--- src/rtl/sipo_window.sv ---
// Serial-in / parallel-out window buffer with valid/ready on both sides.
// Block mode emits non-overlapping frames; sliding mode emits a window per sample once full.
module sipo_window #(
    parameter int BIT   = 8,
    parameter int NDATA = 3,
    parameter int SLIDE = 0,
    parameter int CW    = $clog2(NDATA + 1)
) (
    input  logic                 i_clk,
    input  logic                 i_rst,
    input  logic                 i_clear,
    input  logic                 i_valid,
    output logic                 o_ready,
    input  logic [BIT-1:0]       i_data,
    output logic                 o_valid,
    input  logic                 i_ready,
    output logic [BIT*NDATA-1:0] o_data,
    output logic [CW-1:0]        o_count
);

    localparam logic [CW-1:0] FULL    = CW'(NDATA);
    localparam logic [CW-1:0] NEARLY  = CW'(NDATA - 1);

    logic [BIT-1:0] elem [NDATA];
    logic           acc;
    logic           fire;
    logic [CW-1:0]  count_nxt;
    logic           valid_nxt;

    // A held window blocks new samples unless it is leaving this same cycle.
    assign o_ready = !i_clear && (!o_valid || i_ready);
    assign acc     = i_valid && o_ready;
    assign fire    = o_valid && i_ready;

    always_ff @(posedge i_clk) begin
        if (i_rst) begin
            for (int k = 0; k < NDATA; k++) begin
                elem[k] <= '0;
            end
        end else if (acc) begin
            for (int k = 0; k < NDATA - 1; k++) begin
                elem[k] <= elem[k+1];
            end
            elem[NDATA-1] <= i_data;
        end
    end

    always_comb begin
        count_nxt = o_count;
        valid_nxt = o_valid && !fire;
        if (SLIDE == 0) begin
            if (fire && acc) begin
                count_nxt = CW'(1);
            end else if (fire) begin
                count_nxt = '0;
            end else if (acc) begin
                count_nxt = o_count + CW'(1);
            end
            if (acc && count_nxt == FULL) begin
                valid_nxt = 1'b1;
            end
        end else begin
            // Count saturates at full; a downstream take never empties the window.
            if (acc && o_count != FULL) begin
                count_nxt = o_count + CW'(1);
            end
            if (acc && o_count >= NEARLY) begin
                valid_nxt = 1'b1;
            end
        end
    end

    always_ff @(posedge i_clk) begin
        if (i_rst || i_clear) begin
            o_count <= '0;
            o_valid <= 1'b0;
        end else begin
            o_count <= count_nxt;
            o_valid <= valid_nxt;
        end
    end

    always_comb begin
        o_data = '0;
        for (int k = 0; k < NDATA; k++) begin
            o_data[BIT*k +: BIT] = elem[k];
        end
    end

endmodule
--- config.mk ---
export PLATFORM = ihp-sg13g2
export DESIGN_NAME = sipo_window
export DESIGN_NICKNAME = d
export VERILOG_FILES = /design/src/rtl/sipo_window.sv
export SDC_FILE = /design/constraint.sdc
export NUM_CORES = 1
export LEC_CHECK = 0
export ABC_AREA = 1
export BUFFER_PORTS_ARGS = -buffer_cell sg13g2_buf_4
export CELL_PAD_IN_SITES_DETAIL_PLACEMENT = 0
export CELL_PAD_IN_SITES_GLOBAL_PLACEMENT = 1
export CORE_UTILIZATION = 36
export CTS_CLUSTER_SIZE = 5
export DETAILED_ROUTE_END_ITERATION = 10
export PLACE_DENSITY_LB_ADDON = 0.1
export SLEW_MARGIN = 20
export SYNTH_ARGS = -nofsm -noshare
export SYNTH_HDL_FRONTEND = slang
export SYNTH_SLANG_ARGS = --single-unit
--- constraint.sdc ---
create_clock -name i_clk -period 1 [get_ports i_clk]
set_clock_uncertainty 0.2 [all_clocks]
set_input_delay 0.2 -clock i_clk [delete_from_list [all_inputs] [get_ports i_clk]]
set_output_delay 0.2 -clock i_clk [all_outputs]
set_load 0.05 [all_outputs]
==> Word level (Yosys, flattened, before mapping) <==
Memory sizes are Yosys's and may differ from the RTL's.
Index checks and enable logic that the tools add are counted.
{ "totals": {"ff_bits": 3, "mem_count": 1, "ram_bits": 24, "wordCells": 31} }
{ "classes": {"add_sub_neg": 1, "reduce_logical": 11, "mux": 12, "n_eq_ne": 1, "bitwise_logic": 3} }
{ "memory_table": {"columns": ["name", "words", "width", "read_ports", "rd_clocked_by_memory_dff", "wr", "line_no", "rtl"], "rows": [
  ["elem", 3, 8, 3, 0, 3, "24", "logic [BIT-1:0] elem [NDATA];"]
]} }
{ "ops": {"columns": ["cell", "count"], "rows": [
  ["$mux 8", 3],
  ["$logic_and 1x1->1", 6],
  ["$mux 1", 6],
  ["$mux 2", 3],
  ["$logic_not 1->1", 3],
  ["$or 1x1->1", 3],
  ["$add 2x1->2 const B", 1],
  ["$eq 2x2->1 const B", 1],
  ["$logic_or 1x1->1", 2]
]} }

==> Longest topological paths before layout <==
Gate-level depths: netlist (run 1).
{ "logic_depth": {"ltp_word": 10, "ltp_mapped": 8, "ltp_nobuf": 6} }

==> Worst setup path after synthesis (run 1) <==
Ideal clock, no wire load.
{ "synth_path": {"path_type": "reg2reg", "from": "reg o_valid", "to": "reg o_count[1]", "path_stages_with_launch": 5, "setup_ns": 0.118, "path_buffers": 0, "t_arrival_ns": 0.930, "setup_slack_ns": -0.248, "cell_sequence": "dfrbpq_1 a21oi_1 nand3_1 nand2_1 nor2_1"} }
{ "synth_via": {"elab_chain_cells": 7, "word_cells_on_any_way": 9} }
{ "synth_lines": {"columns": ["item", "line_no", "rtl"], "rows": [
  ["start, declared", "15", "output logic o_valid,"],
  ["start signal, assigned", "79", "o_valid <= valid_nxt;"],
  ["$logic_not 1->1 (*)", "31", "assign o_ready = !i_clear && (!o_valid || i_ready);"],
  ["$logic_or 1x1->1 (*)", "31", null],
  ["$logic_and 1x1->1 (*)", "31", null],
  ["net o_ready", "13", "output logic o_ready,"],
  ["$logic_and 1x1->1 (*)", "32", "assign acc = i_valid && o_ready;"],
  ["$mux 2", "56", "end else if (acc) begin"],
  ["$mux 2", "54", "end else if (fire) begin"],
  ["$mux 2 (*)", "52", "if (fire && acc) begin"],
  ["end signal, assigned", "78", "o_count <= count_nxt;"],
  ["end, declared", "18", "output logic [CW-1:0] o_count"]
]} }
The timed path passes the listed nets; every way through them passes the cells marked *.
A chain may end at the register's enable or synchronous reset.

==> Worst setup path after layout (run 1) <==
{ "layout_path": {"from": "reg o_valid", "to": "out o_ready"} }
{ "layout_via": {"elab_chain_cells": 3} }
{ "layout_lines": {"columns": ["item", "line_no"], "rows": [
  ["$logic_not 1->1", "31"],
  ["$logic_or 1x1->1", "31"],
  ["$logic_and 1x1->1", "31"],
  ["end, declared", "13"]
]} }
Every way passes these cells.

==> results of run 1 <==
-- kinds of logic after synthesis --
kind of cell / after synthesis
other cells: 1
simple gates: 92
flops: 27
buf+inv: 12
compound gates: 1
-- final cells by class --
class	count	area (sq um)
Clock buffer	7	87.1
Clock inverter	1	5.44
Fill cell	315	2250
Inverter	5	29.0
Multi-Input combinational cell	93	875
Sequential cell	27	1320
Tie cell	27	196
Timing Repair Buffer	71	1180
-- what timing repair did --
action                     in CTS  in global routing
pin swaps                       5                  0
hold buffers                    8                  0
gates resized for setup        15                 24
setup buffers                   5                  1
hold endpoints to repair        8                  0
setup endpoints to repair      19                 36
-- layout by cell type, fill, tap and decap left out --
cell type / netlist / final
nand3_1: 27 / 27
buf_4: 1 / 37
nand2_1: 37 / 21
inv_1: 4 / 5
buf_2: 0 / 3
nand2_2: 19 / 35
dlygate4sd3_1: 0 / 8
dfrbpq_1: 27 / 26
nor2b_1: 3 / 3
dfrbpq_2: 0 / 1
a21oi_2: 0 / 1
buf_1: 4 / 12
inv_2: 1 / 1
buf_8: 2 / 15
tiehi: 1 / 27
nor2_2: 1 / 3
nor2_1: 5 / 3
buf_16: 0 / 3
-- state kept, by name, indices dropped and copies added, names as in the netlist --
| name | flops |
|---|---|
| o_count | 2 |
| elem | 24 |
| o_valid | 1 |
-- per-stage QoR --
stage | util | std cells | total power, uW
CTS | 0.596 | 230 | 2180
global route | 0.622 | 231 | 2260
global placement | 0.529 | 209 | 1700
finish | 0.622 | 231 | 2180
floorplan | - | 159 | 1610
detailed placement | 0.529 | 209 | 1700
-- metal layers --
layer	routed length (microns)	share of wire	GRT usage
Metal5	0	0	0
Metal4	10	0.0024	0
Metal3	1890	0.45	0.0768
Metal2	2340	0.55	0.114
-- power by group through the flow --
stage	Sequential, uW	Combinational [uW]	Clock [uW]
2_1_floorplan	1550	61.8	0
3_3_place_gp	1520	183	0
3_5_place_dp	1520	184	0
4_1_cts	1500	225	461
5_1_grt	1500	260	503
6_report	1500	243	441
-- worst max path at each step --
stage	startpoint	end	slack, ps	cells after the start
floorplan	o_valid	elem[0][10]	-110	7
global placement	i_ready	elem[0][23]	-120	8
detailed placement	i_ready	elem[0][4]	-150	8
CTS	o_valid	o_ready	-60	3
global route	o_valid	o_ready	-110	3
finish	o_valid	o_ready	-60	3
-- worst max-delay path: stages, from the launching register on --
cell and delay (ps):
dfrbpq_2 200, buf_8 80, a21oi_2 80, buf_8 110
==> out/qor.yml, run 1 <==
status: "finished, violations left"
violations: "setup timing"
fmax_mhz: 943
initial_core_util: 0.379
p_seq_frac: 0.687
reg2reg_slack_ps: -20
core-area_sq_um: 5950
grt_max_degree: 9
clkLatencyLatePin_ps: 190
ir_drop_uv: 5050
hold_end: "o_count[0]"
yosysTopAreaCell: "dfrbpq_1"
hold-worst-slack_ps: 30.5
hold_path_startpoint: "i_rst"
cp-start-kind: "register"
cp.arrival_ps: 660
p_leak_uw: 0.174
worst_slack_ps: -60.7
period_needed_ps: 1060
yosys.area_share.simple: 0.353
rsz0062_at_grt: "true"
place_congestion: 0.490
dp_slack_ps: -150
htree_levels: 2
route.detailed.wl_per_inst_microns: 18.4
synth_ff_type: "dfrbpq_1"
final.setup.tns_ps: -190
p_switching_uw: 361
clk_pin_slew_ps: 50
grt_pass1_wl_microns: 6630
grt_usage: 0.0466
root_buffer: "buf_4"
tightest_slew_ps: 121
die_area_sq_um: 13000
hp-class: "in2reg"
drtPass1Iterations: 3
hpwl_microns: 3300
setup.worst_path.end_class: "primary output"
synth_area_leaders: "dfrbpq_1 (59%), nand2_1 (12%), nand3_1 (11%)"
ys_warn_count: 1
synth_compound_area_frac: 0.00403
die_h_microns: 114
clock_sinks: 27
drc: 0
insertedDiodeCount: 0
setup_viol: 21
synth_comb_area_leader: "simple AND/OR/NAND/NOR gates"
syn-mean-instance-area_sq_um: 16.9
power.internal_uw: 1820
io_pins: 41
tap_cells: 0
post-route-period-util: 1.06
synth.top_cell.area_share: 0.587
numCtsBuffers: 5
synth-seq-cells: 27
slew_headroom: 0.952
fp.dieW_microns: 114
cap_violations: 0
r2r_end: "o_valid"
clock_path_buffers: 2
detail-route-antenna-nets: 0
tritoncts: "done"
portBuffers: 40
swShare: 0.166
fin_area_sq_um: 3700
vias: 1035
syn_inst: 133
grt_pass1_vias: 1110
ys_types: 14
synth_area_sq_um: 2250
placed_area_sq_um: 3150
powerDensity_nw_per_um2: 590
cp.required_ps: 600
critPathMaxFanout: 3
routed_wl_microns: 4240
drv_fanout: 0
antenna_found_initial: 0
rr_startpoint: "o_valid"
vias_per_cell: 4.48
num_rows: 20
syn_to_final_growth_pct: 64.3
comb_power_share: 0.111
yosysMostFrequentCell: "nand2_1"
hold_depth: 4
synth_mux_area_frac: 0
ff2ff_path_depth: 7
final_layout_size_suffix_gt1_frac: 0.429
drt_iter0_drc: 28
pwr-share-clk: 0.202
synth-xor-area-share: 0
slew_violations: 0
hold_violations: 0
grt_overflow: 0
nets: 243
synth_seq_area_share: 0.587
synth_commonest_cells: "nand2_1 (37), dfrbpq_1 (27), nand3_1 (27)"
crit_type: "reg2out"
No activity file was read; power rests on OpenSTA's default activity.
==> run 2: changes to the inputs <==
- CORE_MARGIN: default -> 24
- SKIP_CTS_REPAIR_TIMING: default -> 1
==> out/qor.yml, run 2 (synthesis results as in run 1) <==
status: "finished, violations left"  # unchanged
violations: "setup timing"  # unchanged
final_core_util: 0.611  # was 0.622
hpwl_microns: 3610  # was 3300 microns
syn_to_final_growth_pct: 61.3  # was 64.3%
place_congestion: 0.525  # was 0.490
period_needed_ps: 1070  # was 1060 ps
multi_input_area_sq_um: 824  # was 875 sq um
grt_max_degree: 9  # unchanged
nets: 241  # was 243
worst_slack_ps: -72.0  # was -60.7 ps
htree_levels: 2  # unchanged
grt_pass1_wl_microns: 6960  # was 6630 microns
drv_fanout: 0  # unchanged
drc: 0  # unchanged
antenna_found_initial: 0  # unchanged
tightest_slew_ps: 123  # was 121 ps
die_h_microns: 127  # was 114 microns
vias: 1053  # was 1035
ir_drop_uv: 10600  # was 5050 uV
grt_overflow: 0  # unchanged
post-route-period-util: 1.07  # was 1.06
layout_commonest_cell: "nand2_1"  # was buf_4
drtPass1Iterations: 4  # was 3
top_regs: "elem (24), o_count (2), o_valid (1)"  # unchanged
fin_area_sq_um: 3630  # was 3700 sq um
clock_sinks: 27  # unchanged
grt_pass1_vias: 1132  # was 1110
cp.required_ps: 600  # about the same
numCtsBuffers: 5  # unchanged
die_area_sq_um: 16200  # was 13000 sq um
tritoncts: "done"  # unchanged
fp.dieW_microns: 127  # was 114 microns
powerDensity_nw_per_um2: 604  # was 590 nW/um^2
core-area_sq_um: 5950  # unchanged
crit_type: "reg2out"  # unchanged
slew_violations: 0  # unchanged
insertedDiodeCount: 0  # unchanged
root_buffer: "buf_4"  # unchanged
fmax_mhz: 933  # was 943 MHz
detail-route-antenna-nets: 0  # unchanged
slew_headroom: 0.951  # was 0.952
initial_core_util: 0.379  # unchanged
ff_latch_area_sq_um: 1320  # unchanged
regMostFlops: "elem"  # unchanged
cp-start-kind: "register"  # unchanged
setup_viol: 21  # unchanged
largest_reg_flops: 24  # unchanged
cap_violations: 0  # unchanged
portBuffers: 40  # unchanged
mostFrequentLayoutCells: "nand2_1 (34), buf_4 (31), nand3_1 (27), tiehi (27), dfrbpq_1 (26)"  # was buf_4 (37), nand2_2 (35), nand3_1 (27), tiehi (27), dfrbpq_1 (26)
hold-worst-slack_ps: 32.2  # was 30.5 ps
clock_path_buffers: 2  # unchanged
vias_per_cell: 4.60  # was 4.48
clkLatencyLatePin_ps: 200  # was 190 ps
hp-class: "in2reg"  # unchanged
routed_wl_microns: 4630  # was 4240 microns
num_rows: 20  # unchanged
io_pins: 41  # unchanged
grt_usage: 0.0403  # was 0.0466
placed_area_sq_um: 3140  # was 3150 sq um
critPathMaxFanout: 3  # unchanged
drt_iter0_drc: 34  # was 28
clk_pin_slew_ps: 50  # about the same
dp_slack_ps: -168  # was -150 ps
route.detailed.wl_per_inst_microns: 20.2  # was 18.4 microns
tap_cells: 0  # unchanged
cp.arrival_ps: 670  # was 660 ps
rsz0062_at_grt: "true"  # unchanged
setup.worst_path.end_class: "primary output"  # unchanged
final_layout_size_suffix_gt1_frac: 0.376  # was 0.429
p_leak_uw: 0.179  # was 0.174 uW
fill_cells: 303  # was 315
hold_violations: 0  # unchanged
## run 2: cell count changes in the layout (fill, tap and decap cells not counted), sizes merged
| cell | before | now |
|---|---|---|
| buf | 70 | 68 |
## run 2: area by class of cell
class / instances / area share
tie: 27 / 0.0539
timing repair buffer: 69 / 0.322
inverter: 5 / 0.00799
multi-input combinational: 93 / 0.227
clock buffer: 7 / 0.0240
sequential: 27 / 0.364
clock inverter: 1 / 0.00150
## run 2: report_power, final
part	internal (uW)	total (uW)	switching, uW
clock network	211	455	244
registers	1480	1500	16.6
logic	126	243	116
## run 2: per-layer routing
layer / up-vias / track usage / wire [microns]
Metal1: 609 / - / -
Metal2: 442 / 0.0953 / 2560
Metal3: 2 / 0.0687 / 2070
Metal4: 0 / 0 / 3
Metal5: - / 0 / 0
## run 2: stage by stage
stage	total power (uW)	cells	TNS, ps
6_report	2200	229	-305
2_1_floorplan	1610	159	-2130
3_3_place_gp	1700	211	-3510
5_1_grt	2270	229	-2170
3_5_place_dp	1700	211	-3590
4_1_cts	2150	219	-670
## run 2: final timing paths
path                   start     endpoint  slack, ps  depth (start not counted)
setup / recovery     o_valid      o_ready        -70                          3
hold / removal         i_rst   o_count[0]         30                          4
setup reg to reg     o_valid  elem[0][14]        -30                          7
hold reg to reg   elem[0][3]   elem[0][3]        110                          2
## run 2: worst max-delay path, cell delays in order, from the launching register on
cell	delay [ps]
dfrbpq_2	200
buf_8	80
a21oi_2	90
buf_8	110
==> run 3: changes to the inputs <==
==> constraint.sdc (replaced) <==
create_clock -name i_clk -period 1 [get_ports i_clk]
set_clock_uncertainty 0.2 [all_clocks]
set_input_delay 0.05 -clock i_clk [delete_from_list [all_inputs] [get_ports i_clk]]
set_output_delay 0.05 -clock i_clk [all_outputs]
set_load 0.05 [all_outputs]
==> out/qor.yml, run 3 (synthesis results as in run 1) <==
status: "finished, violations left"  # unchanged
violations: "setup timing"  # unchanged
drv_fanout: 0  # unchanged
clock_path_buffers: 2  # unchanged
metal4_length_microns: 11  # was 3 microns
reg2reg_slack_ps: -60  # was -30 ps
cp.arrival_ps: 940  # was 670 ps
cp.required_ps: 880  # was 600 ps
nets: 249  # was 241
drt_iter0_drc: 32  # was 34
p_seq_frac: 0.688  # was 0.683
path_cells: "nand2_2 > nand3_1 > buf_2 > buf_2 > nand3_1 > nand2_2"  # was buf_8 > a21oi_2 > buf_8
grt_pass1_wl_microns: 6680  # was 6960 microns
tightest_slew_ps: 122  # was 123 ps
grt_overflow: 0  # unchanged
fp.dieW_microns: 127  # unchanged
top_regs: "elem (24), o_count (2), o_valid (1)"  # unchanged
cap_violations: 0  # unchanged
largest_reg_flops: 24  # unchanged
ff_latch_area_sq_um: 1320  # unchanged
ir_drop_uv: 7520  # was 10600 uV
multi_input_area_sq_um: 871  # was 824 sq um
critPathSlowestCell: "dfrbpq_2"  # unchanged
crit_type: "reg2reg"  # was reg2out
critPathMaxFanout: 7  # was 3
worst_slack_ps: -57.6  # was -72.0 ps
fill_cells: 336  # was 303
p_total_uw: 2180  # was 2200 uW
setup_viol: 23  # was 21
die_h_microns: 127  # unchanged
post-route-period-util: 1.06  # was 1.07
vias: 1075  # was 1053
power.internal_uw: 1820  # about the same
fmax_mhz: 946  # was 933 MHz
route.detailed.wl_per_inst_microns: 19.8  # was 20.2 microns
period_needed_ps: 1060  # was 1070 ps
io_pins: 41  # unchanged
num_rows: 20  # unchanged
root_buffer: "buf_4"  # unchanged
detail-route-antenna-nets: 0  # unchanged
core-area_sq_um: 5950  # unchanged
portBuffers: 40  # unchanged
numCtsBuffers: 5  # unchanged
tritoncts: "done"  # unchanged
clkLatencyLatePin_ps: 190  # was 200 ps
critPathMaxStageDelay_ps: 200  # about the same
clk_pin_slew_ps: 50  # about the same
drc: 0  # unchanged
place_congestion: 0.521  # was 0.525
antenna_found_initial: 0  # unchanged
rsz0062_at_grt: "true"  # unchanged
tap_cells: 0  # unchanged
htree_levels: 2  # unchanged
setup.worst_path.end_class: "register"  # was primary output
regMostFlops: "elem"  # unchanged
p_switching_uw: 357  # was 377 uW
slew_headroom: 0.951  # about the same
grt_usage: 0.0388  # was 0.0403
layout_commonest_cell: "buf_4"  # was nand2_1
powerDensity_nw_per_um2: 593  # was 604 nW/um^2
cp-start-kind: "register"  # unchanged
final_layout_size_suffix_gt1_frac: 0.409  # was 0.376
grt_pass1_vias: 1101  # was 1132
comb_power_share: 0.112  # was 0.110
drtPass1Iterations: 4  # unchanged
grt_max_degree: 9  # unchanged
swShare: 0.164  # was 0.171
syn_to_final_growth_pct: 62.9  # was 61.3%
p_leak_uw: 0.168  # was 0.179 uW
insertedDiodeCount: 0  # unchanged
final_core_util: 0.617  # was 0.611
initial_core_util: 0.379  # unchanged
hold-worst-slack_ps: 12.4  # was 32.2 ps
clock_sinks: 27  # unchanged
hold_violations: 0  # unchanged
pwr-share-clk: 0.200  # was 0.207
hpwl_microns: 3560  # was 3610 microns
vias_per_cell: 4.54  # was 4.60
die_area_sq_um: 16200  # unchanged
hp-class: "in2reg"  # unchanged
wl_metal2_microns: 2470  # was 2560 microns
routed_wl_microns: 4690  # was 4630 microns
slew_violations: 0  # unchanged
wl_metal3_microns: 2220  # was 2070 microns
mostFrequentLayoutCells: "buf_4 (45), nand2_2 (36), nand3_1 (27), tiehi (27), dfrbpq_1 (26)"  # was nand2_1 (34), buf_4 (31), nand3_1 (27), tiehi (27), dfrbpq_1 (26)
[run 3: power by group through the flow]
stage	Clock [uW]	Sequential, uW	Combinational, uW
floorplan	0	1550	61.8
global placement	0	1520	180
detailed placement	0	1520	180
CTS	458	1500	181
global route	503	1500	259
finish	436	1500	243
[run 3: layout make-up]
cell class | count | area share
clock inverter | 1 | 0.00148
clock buffer | 7 | 0.0237
tie | 27 | 0.0534
multi-input combinational | 93 | 0.237
sequential | 27 | 0.361
inverter | 5 | 0.00791
timing repair buffer | 77 | 0.315
[run 3: worst max-delay path: cells and delay by family (launching register included)]
family        cells  cell delay (ps)
buf+inv           2              280
flops             1              200
simple gates      4              270
[run 3: through the flow]
| step | TNS (ps) | std cells | setup WS, ps | area (sq um) |
|---|---|---|---|---|
| floorplan | -2130 | 159 | -107 | 2460 |
| global placement | -171 | 208 | -23.1 | 3120 |
| detailed placement | -707 | 208 | -67.4 | 3120 |
| CTS | -1300 | 216 | -93.9 | 3210 |
| global route | -2670 | 237 | -128 | 3670 |
| finish | -853 | 237 | -57.6 | 3670 |
[run 3: layer usage]
metal / share of wire / track usage / vias to the layer above
Metal1: - / - / 624
Metal2: 0.53 / 0.0851 / 449
Metal3: 0.47 / 0.0714 / 2
Metal4: 0.0023 / 0 / 0
Metal5: 0 / 0 / -
[run 3: final timing paths]
path,startpoint,endpoint,cells past startpoint
max,o_valid,elem[0][12],6
min,i_valid,elem[0][0],6
max reg2reg,o_valid,elem[0][12],6
min reg2reg,elem[0][19],elem[0][11],2
